### src/rtl/uart_tx_scheduler_pkg.sv
// Shared constants for the UART transmit scheduler: FSM encodings, widths and
// the round-robin pointer wrap helper.
package uart_tx_scheduler_pkg;

  localparam int unsigned NUM_SRC_DEF = 4;
  localparam int unsigned CNT_W       = 16;
  localparam int unsigned ID_W        = 3;

  localparam logic [1:0] ST_ARB       = 2'd0;
  localparam logic [1:0] ST_LAUNCH    = 2'd1;
  localparam logic [1:0] ST_WAIT_BUSY = 2'd2;
  localparam logic [1:0] ST_WAIT_DONE = 2'd3;

  // Index following idx in a ring of n sources.
  function automatic logic [ID_W-1:0] rr_next(input logic [ID_W-1:0] idx,
                                              input int unsigned     n);
    return (idx == ID_W'(n - 1)) ? '0 : idx + ID_W'(1);
  endfunction

endpackage

### src/rtl/uart_tx_scheduler_rr_arbiter.sv
// Combinational round-robin pick: first request at or after i_ptr, as a
// one-hot grant plus index. The caller owns the pointer register.
module rr_arbiter
  import uart_tx_scheduler_pkg::*;
#(
  parameter int unsigned NUM_SRC = NUM_SRC_DEF
) (
  input  logic [NUM_SRC-1:0] i_req,
  input  logic [ID_W-1:0]    i_ptr,
  output logic [NUM_SRC-1:0] o_gnt,
  output logic [ID_W-1:0]    o_idx,
  output logic               o_valid
);

  localparam logic [ID_W:0] N_L = (ID_W + 1)'(NUM_SRC);

  logic [ID_W:0] w_sum;

  always_comb begin
    o_valid = 1'b0;
    o_idx   = '0;
    w_sum   = '0;
    for (int unsigned k = 0; k < NUM_SRC; k++) begin
      w_sum = {1'b0, i_ptr} + (ID_W + 1)'(k);
      if (w_sum >= N_L) w_sum = w_sum - N_L;
      if (!o_valid && (|(i_req & (NUM_SRC'(1) << w_sum)))) begin
        o_valid = 1'b1;
        o_idx   = w_sum[ID_W-1:0];
      end
    end
  end

  assign o_gnt = o_valid ? (NUM_SRC'(1) << o_idx) : '0;

endmodule

### src/rtl/uart_tx_scheduler.sv
// Shares one byte-serial UART transmitter between NUM_SRC requesters with
// round-robin arbitration, message locking and start/lock timeouts.
module uart_tx_scheduler
  import uart_tx_scheduler_pkg::*;
#(
  parameter int unsigned NUM_SRC       = NUM_SRC_DEF,
  parameter int unsigned LOCK_TIMEOUT  = 1024,
  parameter int unsigned START_TIMEOUT = 8
) (
  input  logic                 i_clk,
  input  logic                 i_rst_n,
  input  logic [NUM_SRC-1:0]   i_src_req,
  input  logic [NUM_SRC-1:0]   i_src_last,
  input  logic [8*NUM_SRC-1:0] i_src_data,
  output logic [NUM_SRC-1:0]   o_src_ack,
  output logic                 o_tx_start,
  output logic [7:0]           o_tx_din,
  input  logic                 i_tx_active,
  input  logic                 i_tx_done,
  output logic                 o_busy,
  output logic [ID_W-1:0]      o_grant_id,
  output logic                 o_locked,
  output logic                 o_err_start,
  output logic                 o_lock_abort
);

  localparam logic [CNT_W-1:0] LOCK_LIM  = CNT_W'(LOCK_TIMEOUT - 1);
  localparam logic [CNT_W-1:0] START_LIM = CNT_W'(START_TIMEOUT - 1);

  logic [1:0]         r_state;
  logic [ID_W-1:0]    r_ptr;
  logic [ID_W-1:0]    r_grant_id;
  logic               r_locked;
  logic               r_last;
  logic [7:0]         r_tx_din;
  logic [CNT_W-1:0]   r_cnt;

  logic [1:0]         w_state_nxt;
  logic [NUM_SRC-1:0] w_arb_gnt;
  logic [ID_W-1:0]    w_arb_idx;
  logic               w_arb_valid;
  logic [NUM_SRC-1:0] w_gid_oh;
  logic [NUM_SRC-1:0] w_win_oh;
  logic               w_own_req;
  logic               w_win_last;
  logic [7:0]         w_win_data;
  logic [ID_W-1:0]    w_win_idx;
  logic               w_grant;
  logic               w_lock_to;
  logic               w_start_to;

  rr_arbiter #(
    .NUM_SRC (NUM_SRC)
  ) u_arb (
    .i_req   (i_src_req),
    .i_ptr   (r_ptr),
    .o_gnt   (w_arb_gnt),
    .o_idx   (w_arb_idx),
    .o_valid (w_arb_valid)
  );

  assign w_gid_oh   = NUM_SRC'(1) << r_grant_id;
  assign w_own_req  = |(i_src_req & w_gid_oh);
  // While locked only the lock holder may win; the arbiter result is ignored.
  assign w_win_oh   = r_locked ? w_gid_oh : w_arb_gnt;
  assign w_win_last = |(i_src_last & w_win_oh);
  assign w_win_data = 8'(i_src_data >> {w_win_idx, 3'b000});

  always_comb begin
    w_state_nxt = r_state;
    w_grant     = 1'b0;
    w_win_idx   = r_grant_id;
    w_lock_to   = 1'b0;
    w_start_to  = 1'b0;
    case (r_state)
      ST_ARB: begin
        if (r_locked) begin
          if (w_own_req)             w_grant   = 1'b1;
          else if (r_cnt >= LOCK_LIM) w_lock_to = 1'b1;
        end else if (w_arb_valid) begin
          w_grant   = 1'b1;
          w_win_idx = w_arb_idx;
        end
        if (w_grant) w_state_nxt = ST_LAUNCH;
      end
      ST_LAUNCH: w_state_nxt = ST_WAIT_BUSY;
      ST_WAIT_BUSY: begin
        if (i_tx_active) begin
          w_state_nxt = ST_WAIT_DONE;
        end else if (r_cnt >= START_LIM) begin
          w_start_to  = 1'b1;
          w_state_nxt = ST_ARB;
        end
      end
      ST_WAIT_DONE: if (i_tx_done) w_state_nxt = ST_ARB;
      default: w_state_nxt = ST_ARB;
    endcase
  end

  always_ff @(posedge i_clk) begin
    if (!i_rst_n) begin
      r_state    <= ST_ARB;
      r_ptr      <= '0;
      r_grant_id <= '0;
      r_locked   <= 1'b0;
      r_last     <= 1'b0;
      r_tx_din   <= '0;
      r_cnt      <= '0;
    end else begin
      r_state <= w_state_nxt;
      if (w_state_nxt != r_state) r_cnt <= '0;
      else if (r_cnt != '1)       r_cnt <= r_cnt + CNT_W'(1);

      if (w_grant) begin
        r_grant_id <= w_win_idx;
        r_tx_din   <= w_win_data;
        r_last     <= w_win_last;
        // Locked continuation bytes leave the pointer where the message began.
        if (!r_locked) r_ptr <= rr_next(w_win_idx, NUM_SRC);
      end

      if (r_state == ST_LAUNCH)       r_locked <= ~r_last;
      else if (w_lock_to || w_start_to) r_locked <= 1'b0;
    end
  end

  assign o_tx_start   = (r_state == ST_LAUNCH);
  assign o_src_ack    = (r_state == ST_LAUNCH) ? w_gid_oh : '0;
  assign o_tx_din     = r_tx_din;
  assign o_busy       = (r_state != ST_ARB);
  assign o_grant_id   = r_grant_id;
  assign o_locked     = r_locked;
  assign o_err_start  = w_start_to;
  assign o_lock_abort = w_lock_to;

endmodule

### config.mk
export PLATFORM = ihp-sg13g2
export DESIGN_NAME = uart_tx_scheduler
export DESIGN_NICKNAME = d
export VERILOG_FILES = /design/src/rtl/uart_tx_scheduler_pkg.sv /design/src/rtl/uart_tx_scheduler_rr_arbiter.sv /design/src/rtl/uart_tx_scheduler.sv
export SDC_FILE = /design/constraint.sdc
export NUM_CORES = 1
export LEC_CHECK = 0
export ABC_AREA = 1
export BUFFER_PORTS_ARGS = -buffer_cell sg13g2_buf_2
export CORE_ASPECT_RATIO = 0.5
export CORE_MARGIN = 25
export CORE_UTILIZATION = 50
export CTS_BUF_LIST = sg13g2_buf_4
export CTS_CLUSTER_SIZE = 7
export DETAILED_ROUTE_END_ITERATION = 8
export PLACE_DENSITY = 0.79
export SETUP_SLACK_MARGIN = 0.02
export SYNTH_ARGS = -nofsm -noshare
export SYNTH_HDL_FRONTEND = slang
export SYNTH_SLANG_ARGS = --single-unit
### constraint.sdc
create_clock -name i_clk -period 1.7 [get_ports i_clk]
set_input_delay 0 -clock i_clk [delete_from_list [all_inputs] [get_ports i_clk]]
set_output_delay 0 -clock i_clk [all_outputs]
set_load 0.01 [all_outputs]
# After elaboration in Yosys (flattened, before gate mapping)
# Index checks and enable logic that the tools add are counted.
# totals
ff_bits	34
latch_bits	0
ram_bits	0
romBits	0
out_inout_bits	20
elab_cells	100
mem_count	0
# classes
n_addsub	9
multipliers	0
n_div	0
n_lt_le_gt_ge	6
eq_ne	6
shift	7
mux	38
n_bitwise	9
n_reduce_logical	18
# op_table
op	count
$shr 32x6->8	1
$mux 4	7
$and 4x4->4	6
$mux 3	8
$reduce_or 4->1	6
$mux 1	18
$add 16x1->16 const B	1
$ge 16x10->1 const B	1
$ge 16x3->1 const B	1
$ne 16x16->1 const B	1
$shl 1x4->4 const A	4
$ge 4x3->1 const B	3
$sub 4x3->4 const B	3
$add 3x2->4 const B	2
$mux 2	4
$pmux 2 s4	1
$shl 1x3->4 const A	2
$add 3x1->4 const B	1
$eq 2x2->1 const B	2
$reduce_bool 2->1	2
$sub 3x3->4 const B	1
$add 3x1->3 const B	1
$eq 3x2->1 const B	1
$ge 3x3->1 const B	1
9 further kinds	15

# Logic depth before layout (Yosys ltp)
# Gate-level depths: netlist of run 1.
# logic_depth
ltp_word	22
ltp_mapped	19
ltp_nobuf	17

# Cells and area by module
# Synthesis of run 1 repeated with hierarchy kept, for this count alone.
# unflattened
hier_cells	362
hier_area_um2	4459.8
# by_module_without_submodules
mod	instances	cells_per_inst	area_per_inst_um2
uart_tx_scheduler	1	287	3790.3
rr_arbiter	1	75	669.5

# Least setup slack after synthesis of run 1
# OpenSTA, ideal clock, no wires.
# synth_timing
path_kind	flip-flop to flip-flop
startpoint	register r_ptr[0]
endpoint	register r_tx_din[7] (netlist: o_tx_din[7])
setup_ps	127
arrival_time_ps	1408
setup_slack_ps	165
path_stages_with_launch	16
path_buffers	1
cell_sequence	dfrbpq_1 > inv_4 > nand3_1 > nand2_2 > nor3_2 > nand4_1 > a21oi_2 > nand2_2 > nand2_2 > buf_8 > nand2_2 > nand2_1 > nand2_1 > nand2_1 > nand2_2 > a21oi_2
# synth_via
elab_chain_cells	19
elab_cells_between_ends	49
# synth_lines
item	line_no	source
start: declaration	uart_tx_scheduler.sv:31	logic [ID_W-1:0] r_ptr;
start signal: assignment	uart_tx_scheduler.sv:119	if (!r_locked) r_ptr <= rr_next(w_win_idx, NUM_SRC);
branches (longest 19 deep; another with $add 3x1->4)	n/a	
end signal: assignment	uart_tx_scheduler.sv:116	r_tx_din <= w_win_data;
end: declaration	uart_tx_scheduler.sv:35	logic [7:0] r_tx_din;
# Several ways; the timed one is not identified. The select of a mux whose other input is x is not followed.
# A chain may end at the register's enable or synchronous reset.

# Worst setup path after layout of run 1
# layout_timing
startpoint	register r_ptr[1]
endpoint	register r_tx_din[5] (netlist: o_tx_din[5])
# Same word-level chain as after synthesis.

==> out/metrics.cfg, run 1 <==
[run_status]
status = complete, but fails checks
violations = negative setup slack

[clock_tree]
cts_tree = done
clk_pin_slew_ns = 0.05
clock_sinks = 34
insertion_delay_ns = 0.22
clockBufferDepth = 2
numCtsBuffers = 9
cts_root_buf = buf_4
htreeDepth = 3

[grt]
grt_max_degree = 9
first_global_vias = 2629
antenna_found_initial = 0
grt_pass1_wl_microns = 15800
overflow = 0
track_usage = 0.0626

[pwr]
irDropWorstVdd_v = 0.0201
power-per-cell-area_mw_per_mm2 = 709
power_w = 0.00435
power_leakage_nw = 196

[detailed_routing]
drt_iter0_drc = 239
drc_errors = 0
vias = 2739
ant_nets = 0
wirelength_microns = 10700
wire_per_inst_microns = 20.9
avgViaCountPerCell = 5.35
drt_pass1_iterations = 5

[critical_path]
worstPathMaxFanout = 8
critPathLaunchType = flip-flop
endpoint_kind = flip-flop
path_class = reg -> reg
required_ns = 1.79
worstReg2RegStart = r_ptr[1]
reg2reg_depth = 20
reg2reg_to = o_tx_din[5]
cp.arrival_ns = 1.81
rrSetupSlack_ns = -0.01

[sta]
fin_crit_sh = 1.01
maxSlewHeadroom = 0.902
finalMaxSlewViolations = 0
fin_crit_ns = 1.71
clock_skew_ns = 0.00673
setup_tns_ns = -0.0119
timing.fmax_mhz = 584
holdWs_ns = 0.0514
rsz0062_at_grt = yes
finalSetupViolCount = 1
timing.final.ws_setup_ns = -0.0119
finalHoldViolCount = 0
drv_fanout = 0
worst_slew_pin_slew_ns = 0.246

[finish]
final_cells = 512
antennaDiodeCount = 0
syn2layout_area_growth_pct = 35.5
layout-drive-gt1-share = 0.369
fin_util = 0.712
layout.nets = 552

[synthesis]
avgSynthCellArea_sq_um = 12.4
syn-cell-area_sq_mm = 0.00452
netlist_instances = 364
yosysMostFrequentCell = nand2_1
ys_seq_elements = 34
synth.area.top_cells = dfrbpq_1, nand2_1, nand3_1
yosysTopAreaCell = dfrbpq_1
yosys_warnings = 1
synth_ff_type = dfrbpq_1
ys_seq_area_frac = 0.368
synth_cell_types = 33
synth_top_area_frac = 0.368
synth_common_cells = nand2_1, inv_1, nand3_1, dfrbpq_1, nor2_1

[min_path]
hold_path.class = in -> reg
hold_start = i_src_last[0]
hold_depth = 5
hold_end = r_last

[job]
drv_cap = 0

[floorplanning]
dieWidth_microns = 184
io_pins = 64
rows = 17
fp.dieH_microns = 117
start_util = 0.525
die_area_sq_mm = 0.0216
core_sq_mm = 0.00861
taps = 0

[place]
dpl.cell_count = 480
place.gp.congestion = 0.484
dp_hpwl_microns = 8110
portBuffers = 63

-- sequential cells by signal, indices dropped and copies added, names as in the netlist --
signal      cells
r_cnt          16
o_locked        1
o_grant_id      3
o_tx_din        8
r_last          1
r_state         2
r_ptr           3
-- placed cells by master, fill, tap and decap left out, drive strengths merged, types with 2 or more instances in the layout --
master       Yosys  final
a21oi           24     24
a221oi           2      2
a22oi            2      2
and2             4      4
and3             4      4
buf              8    115
dfrbpq          34     34
dlygate4sd3      0      2
inv             38     44
nand2          123    123
nand2b           7      7
nand3           35     35
nand4            4      4
nor2            37     37
nor2b            9      9
nor3            16     16
nor4             3      3
o21ai            8      8
tiehi            1     34
xor2             2      2
-- critical path, stage by stage, from the launching register on --
cell and delay (ns):
dfrbpq_2 0.20, buf_8 0.09, nand2_2 0.05, inv_2 0.03
nand2_1 0.04, nand2_2 0.05, nor2_2 0.11, buf_1 0.10
nand2_1 0.06, nor2_2 0.10, nor2b_1 0.06, a21oi_2 0.07
nand2_2 0.09, nand2_2 0.09, buf_8 0.10, nand2_1 0.08
nand2_2 0.05, nand2_2 0.05, nand2_2 0.04, nand2_2 0.05
a21oi_2 0.06
-- worst max path at each step --
| stage | from | end | depth (start not counted) | slack [ns] |
|---|---|---|---|---|
| CTS | r_ptr[1] | o_tx_din[0] | 17 | 0.03 |
| finish | r_ptr[1] | o_tx_din[5] | 20 | -0.01 |
| floorplan | r_ptr[0] | o_tx_din[7] | 15 | 0.17 |
| detailed placement | r_ptr[0] | o_tx_din[1] | 15 | -0.03 |
| global placement | r_ptr[0] | o_tx_din[7] | 15 | 0.03 |
| global route | r_ptr[0] | o_tx_din[1] | 15 | -0.14 |
-- stage by stage --
stage	instance area [sq um]	setup WS (ns)
after global placement	5460	0.0299
after detailed placement	5460	-0.0286
final	6130	-0.0119
after floorplan	4760	0.165
after CTS	5690	0.0268
after global routing	6130	-0.139
-- metal layers --
| metal | part of all wire | vias up | wire, microns | GRT usage |
|---|---|---|---|---|
| Metal3 | 0.35 | 90 | 3760 | 0.0858 |
| Metal2 | 0.61 | 1191 | 6490 | 0.175 |
| Metal5 | 0 | - | 0 | 0 |
| Metal1 | - | 1458 | - | - |
| Metal4 | 0.043 | 0 | 456 | 0 |
-- what timing repair did --
action,4_1_cts,5_1_grt
hold endpoints to repair,4,0
hold buffers,2,0
setup buffers,4,11
endpoints found under the setup margin,14,26
resized for setup,1,74
pin swaps,2,20
-- where the power goes --
| part | switching [W] | total, W | internal, W |
|---|---|---|---|
| clock | 0.000211 | 0.000416 | 0.000205 |
| sequential | 0.0000765 | 0.00135 | 0.00127 |
| combinational | 0.00143 | 0.00258 | 0.00115 |
-- layout make-up --
cell class              count  area, sq um
clock buffers               9          131
clock inverters             6         32.7
fillers                   422         2480
inverters                  38          221
multi-input cells         283         2720
flip-flops and latches     34         1670
tie cells                  34          247
repair buffers            108         1110
-- cell families after synthesis --
| logic type | synth area share |
|---|---|
| simple gates | 0.457 |
| compound gates | 0.0867 |
| buf+inv | 0.0762 |
| flops | 0.368 |
| xor+xnor | 0.00963 |
| other cells | 0.00161 |
(Power assumes the default switching activity.)
==> inputs of run 2 (changes only) <==
--- a/config.mk
+++ b/config.mk
@@ -7,7 +7,7 @@
 export LEC_CHECK = 0
 export ABC_AREA = 1
 export BUFFER_PORTS_ARGS = -buffer_cell sg13g2_buf_2
-export CORE_ASPECT_RATIO = 0.5
+export CORE_ASPECT_RATIO = 0.75
 export CORE_MARGIN = 25
 export CORE_UTILIZATION = 50
 export CTS_BUF_LIST = sg13g2_buf_4
==> out/metrics.cfg, run 2 (same netlist as run 1, synthesis figures left out) <==
[run_status]
status = complete, but fails checks
violations = negative setup slack

[finish]
regMostFlops = r_cnt
largest_register_ffs = 16
layout-drive-gt1-share = 0.379
fin_util = 0.720
layout.nets = 560
antennaDiodeCount = 0
final_cells = 520
layout_commonest_cell = buf_2
final_cell_mix = buf_2, nand2_2, nand2_1
syn2layout_area_growth_pct = 37.7
fillerInstances = 433

[sta]
finalMaxSlewViolations = 0
setup_tns_ns = -0.199
maxSlewHeadroom = 0.898
timing.fmax_mhz = 576
drv_fanout = 0
fin_crit_ns = 1.73
timing.final.ws_setup_ns = -0.0347
fin_crit_sh = 1.02
rsz0062_at_grt = yes
clock_skew_ns = 0.00959
finalSetupViolCount = 8
finalHoldViolCount = 0
worst_slew_pin_slew_ns = 0.256

[critical_path]
required_ns = 1.80
cp.arrival_ns = 1.83
crit_path_max_incr_delay_ns = 0.23
endpoint_kind = flip-flop
path_class = reg -> reg
path_cells = buf_1, nand3_1, nand2_2, nor3_2, buf_1, nand4_1, a21oi_2, nand2_2, nand2_2, buf_8, nand2_2, nand2_1, nand2_1, nand2_2, nand2_2, a21oi_2
slowest_stage = dfrbpq_2
worstPathMaxFanout = 8
cp_common_cell = nand2_2
critPathLaunchType = flip-flop

[job]
drv_cap = 0

[floorplanning]
dieWidth_microns = 160
die_area_sq_mm = 0.0212
rows = 21
start_util = 0.523
io_pins = 64
fp.dieH_microns = 132
taps = 0
core_sq_mm = 0.00865

[grt]
grt_max_degree = 9
antenna_found_initial = 0
first_global_vias = 2796
track_usage = 0.0683
overflow = 0
grt_pass1_wl_microns = 16900

[pwr]
power-per-cell-area_mw_per_mm2 = 696
irDropWorstVdd_v = 0.00687
power_w = 0.00433
power_leakage_nw = 189

[detailed_routing]
wirelength_microns = 11500
avgViaCountPerCell = 5.47
drt_iter0_drc = 222
drc_errors = 0
wire_per_inst_microns = 22.1
ant_nets = 0
vias = 2842
drt_pass1_iterations = 4

[place]
dp_hpwl_microns = 8700
place.gp.congestion = 0.545
dpl.cell_count = 478
portBuffers = 63

[clock_tree]
htreeDepth = 3
clock_sinks = 34
clk_pin_slew_ns = 0.04
numCtsBuffers = 9
cts_tree = done
insertion_delay_ns = 0.22
clockBufferDepth = 2
cts_root_buf = buf_4

[min_path]
hold_path.class = in -> reg

[run 2: cell types whose count changed in the layout (fill, tap and decap cells not counted), sizes merged]
cell	change
buf	+8
[run 2: metal layers]
metal	wire (microns)	share of wire	GRT usage	up-vias
Metal5	0	0	0	-
Metal2	5610	0.49	0.159	1280
Metal3	5340	0.47	0.118	87
Metal4	510	0.044	0.000427	0
Metal1	-	-	-	1475
[run 2: critical path, delay by kind of cell (launching register included)]
family	cells	cell delay, ns
compound gates	2	0.18
buf+inv	3	0.31
flops	1	0.23
simple gates	11	0.87
[run 2: metrics by stage]
stage | hold WS [ns] | area (sq um) | setup slack, ns
2_1_floorplan | 0.0856 | 4760 | 0.165
3_3_place_gp | 0.206 | 5460 | 0.0182
3_5_place_dp | 0.208 | 5460 | -0.0717
4_1_cts | 0.0220 | 5740 | 0.0187
5_1_grt | 0.0765 | 6230 | -0.161
6_report | 0.0736 | 6230 | -0.0347
[run 2: what timing repair did]
item,4_1_cts,5_1_grt
endpoints found under the hold margin,4,0
pin swaps,3,14
hold buffers,2,0
gates resized for setup,6,77
setup endpoints to repair,21,26
setup buffers,9,16
[run 2: power by group]
part	switching, W	internal (W)
logic	0.00144	0.00113
clock network	0.000201	0.000204
registers	0.0000827	0.00127
total	0.00173	0.00261
[run 2: final timing paths]
kind                               startpoint     endpoint  slack, ns  depth (start not counted)
worst max-delay path                 r_ptr[0]  o_tx_din[2]      -0.03                         16
worst min register to register       r_cnt[0]     r_cnt[0]       0.29                          1
worst max register to register       r_ptr[0]  o_tx_din[2]      -0.03                         16
worst min-delay path            i_src_last[0]       r_last       0.07                          5
[run 2: final cells by class]
class,instances,area (sq um),share of cell area
clock buffer,9,131,0.0210
clock inverter,6,32.7,0.00524
inverter,38,221,0.0355
multi-input combinational,283,2750,0.442
sequential,34,1670,0.268
tie,34,247,0.0396
timing repair buffer,116,1170,0.189
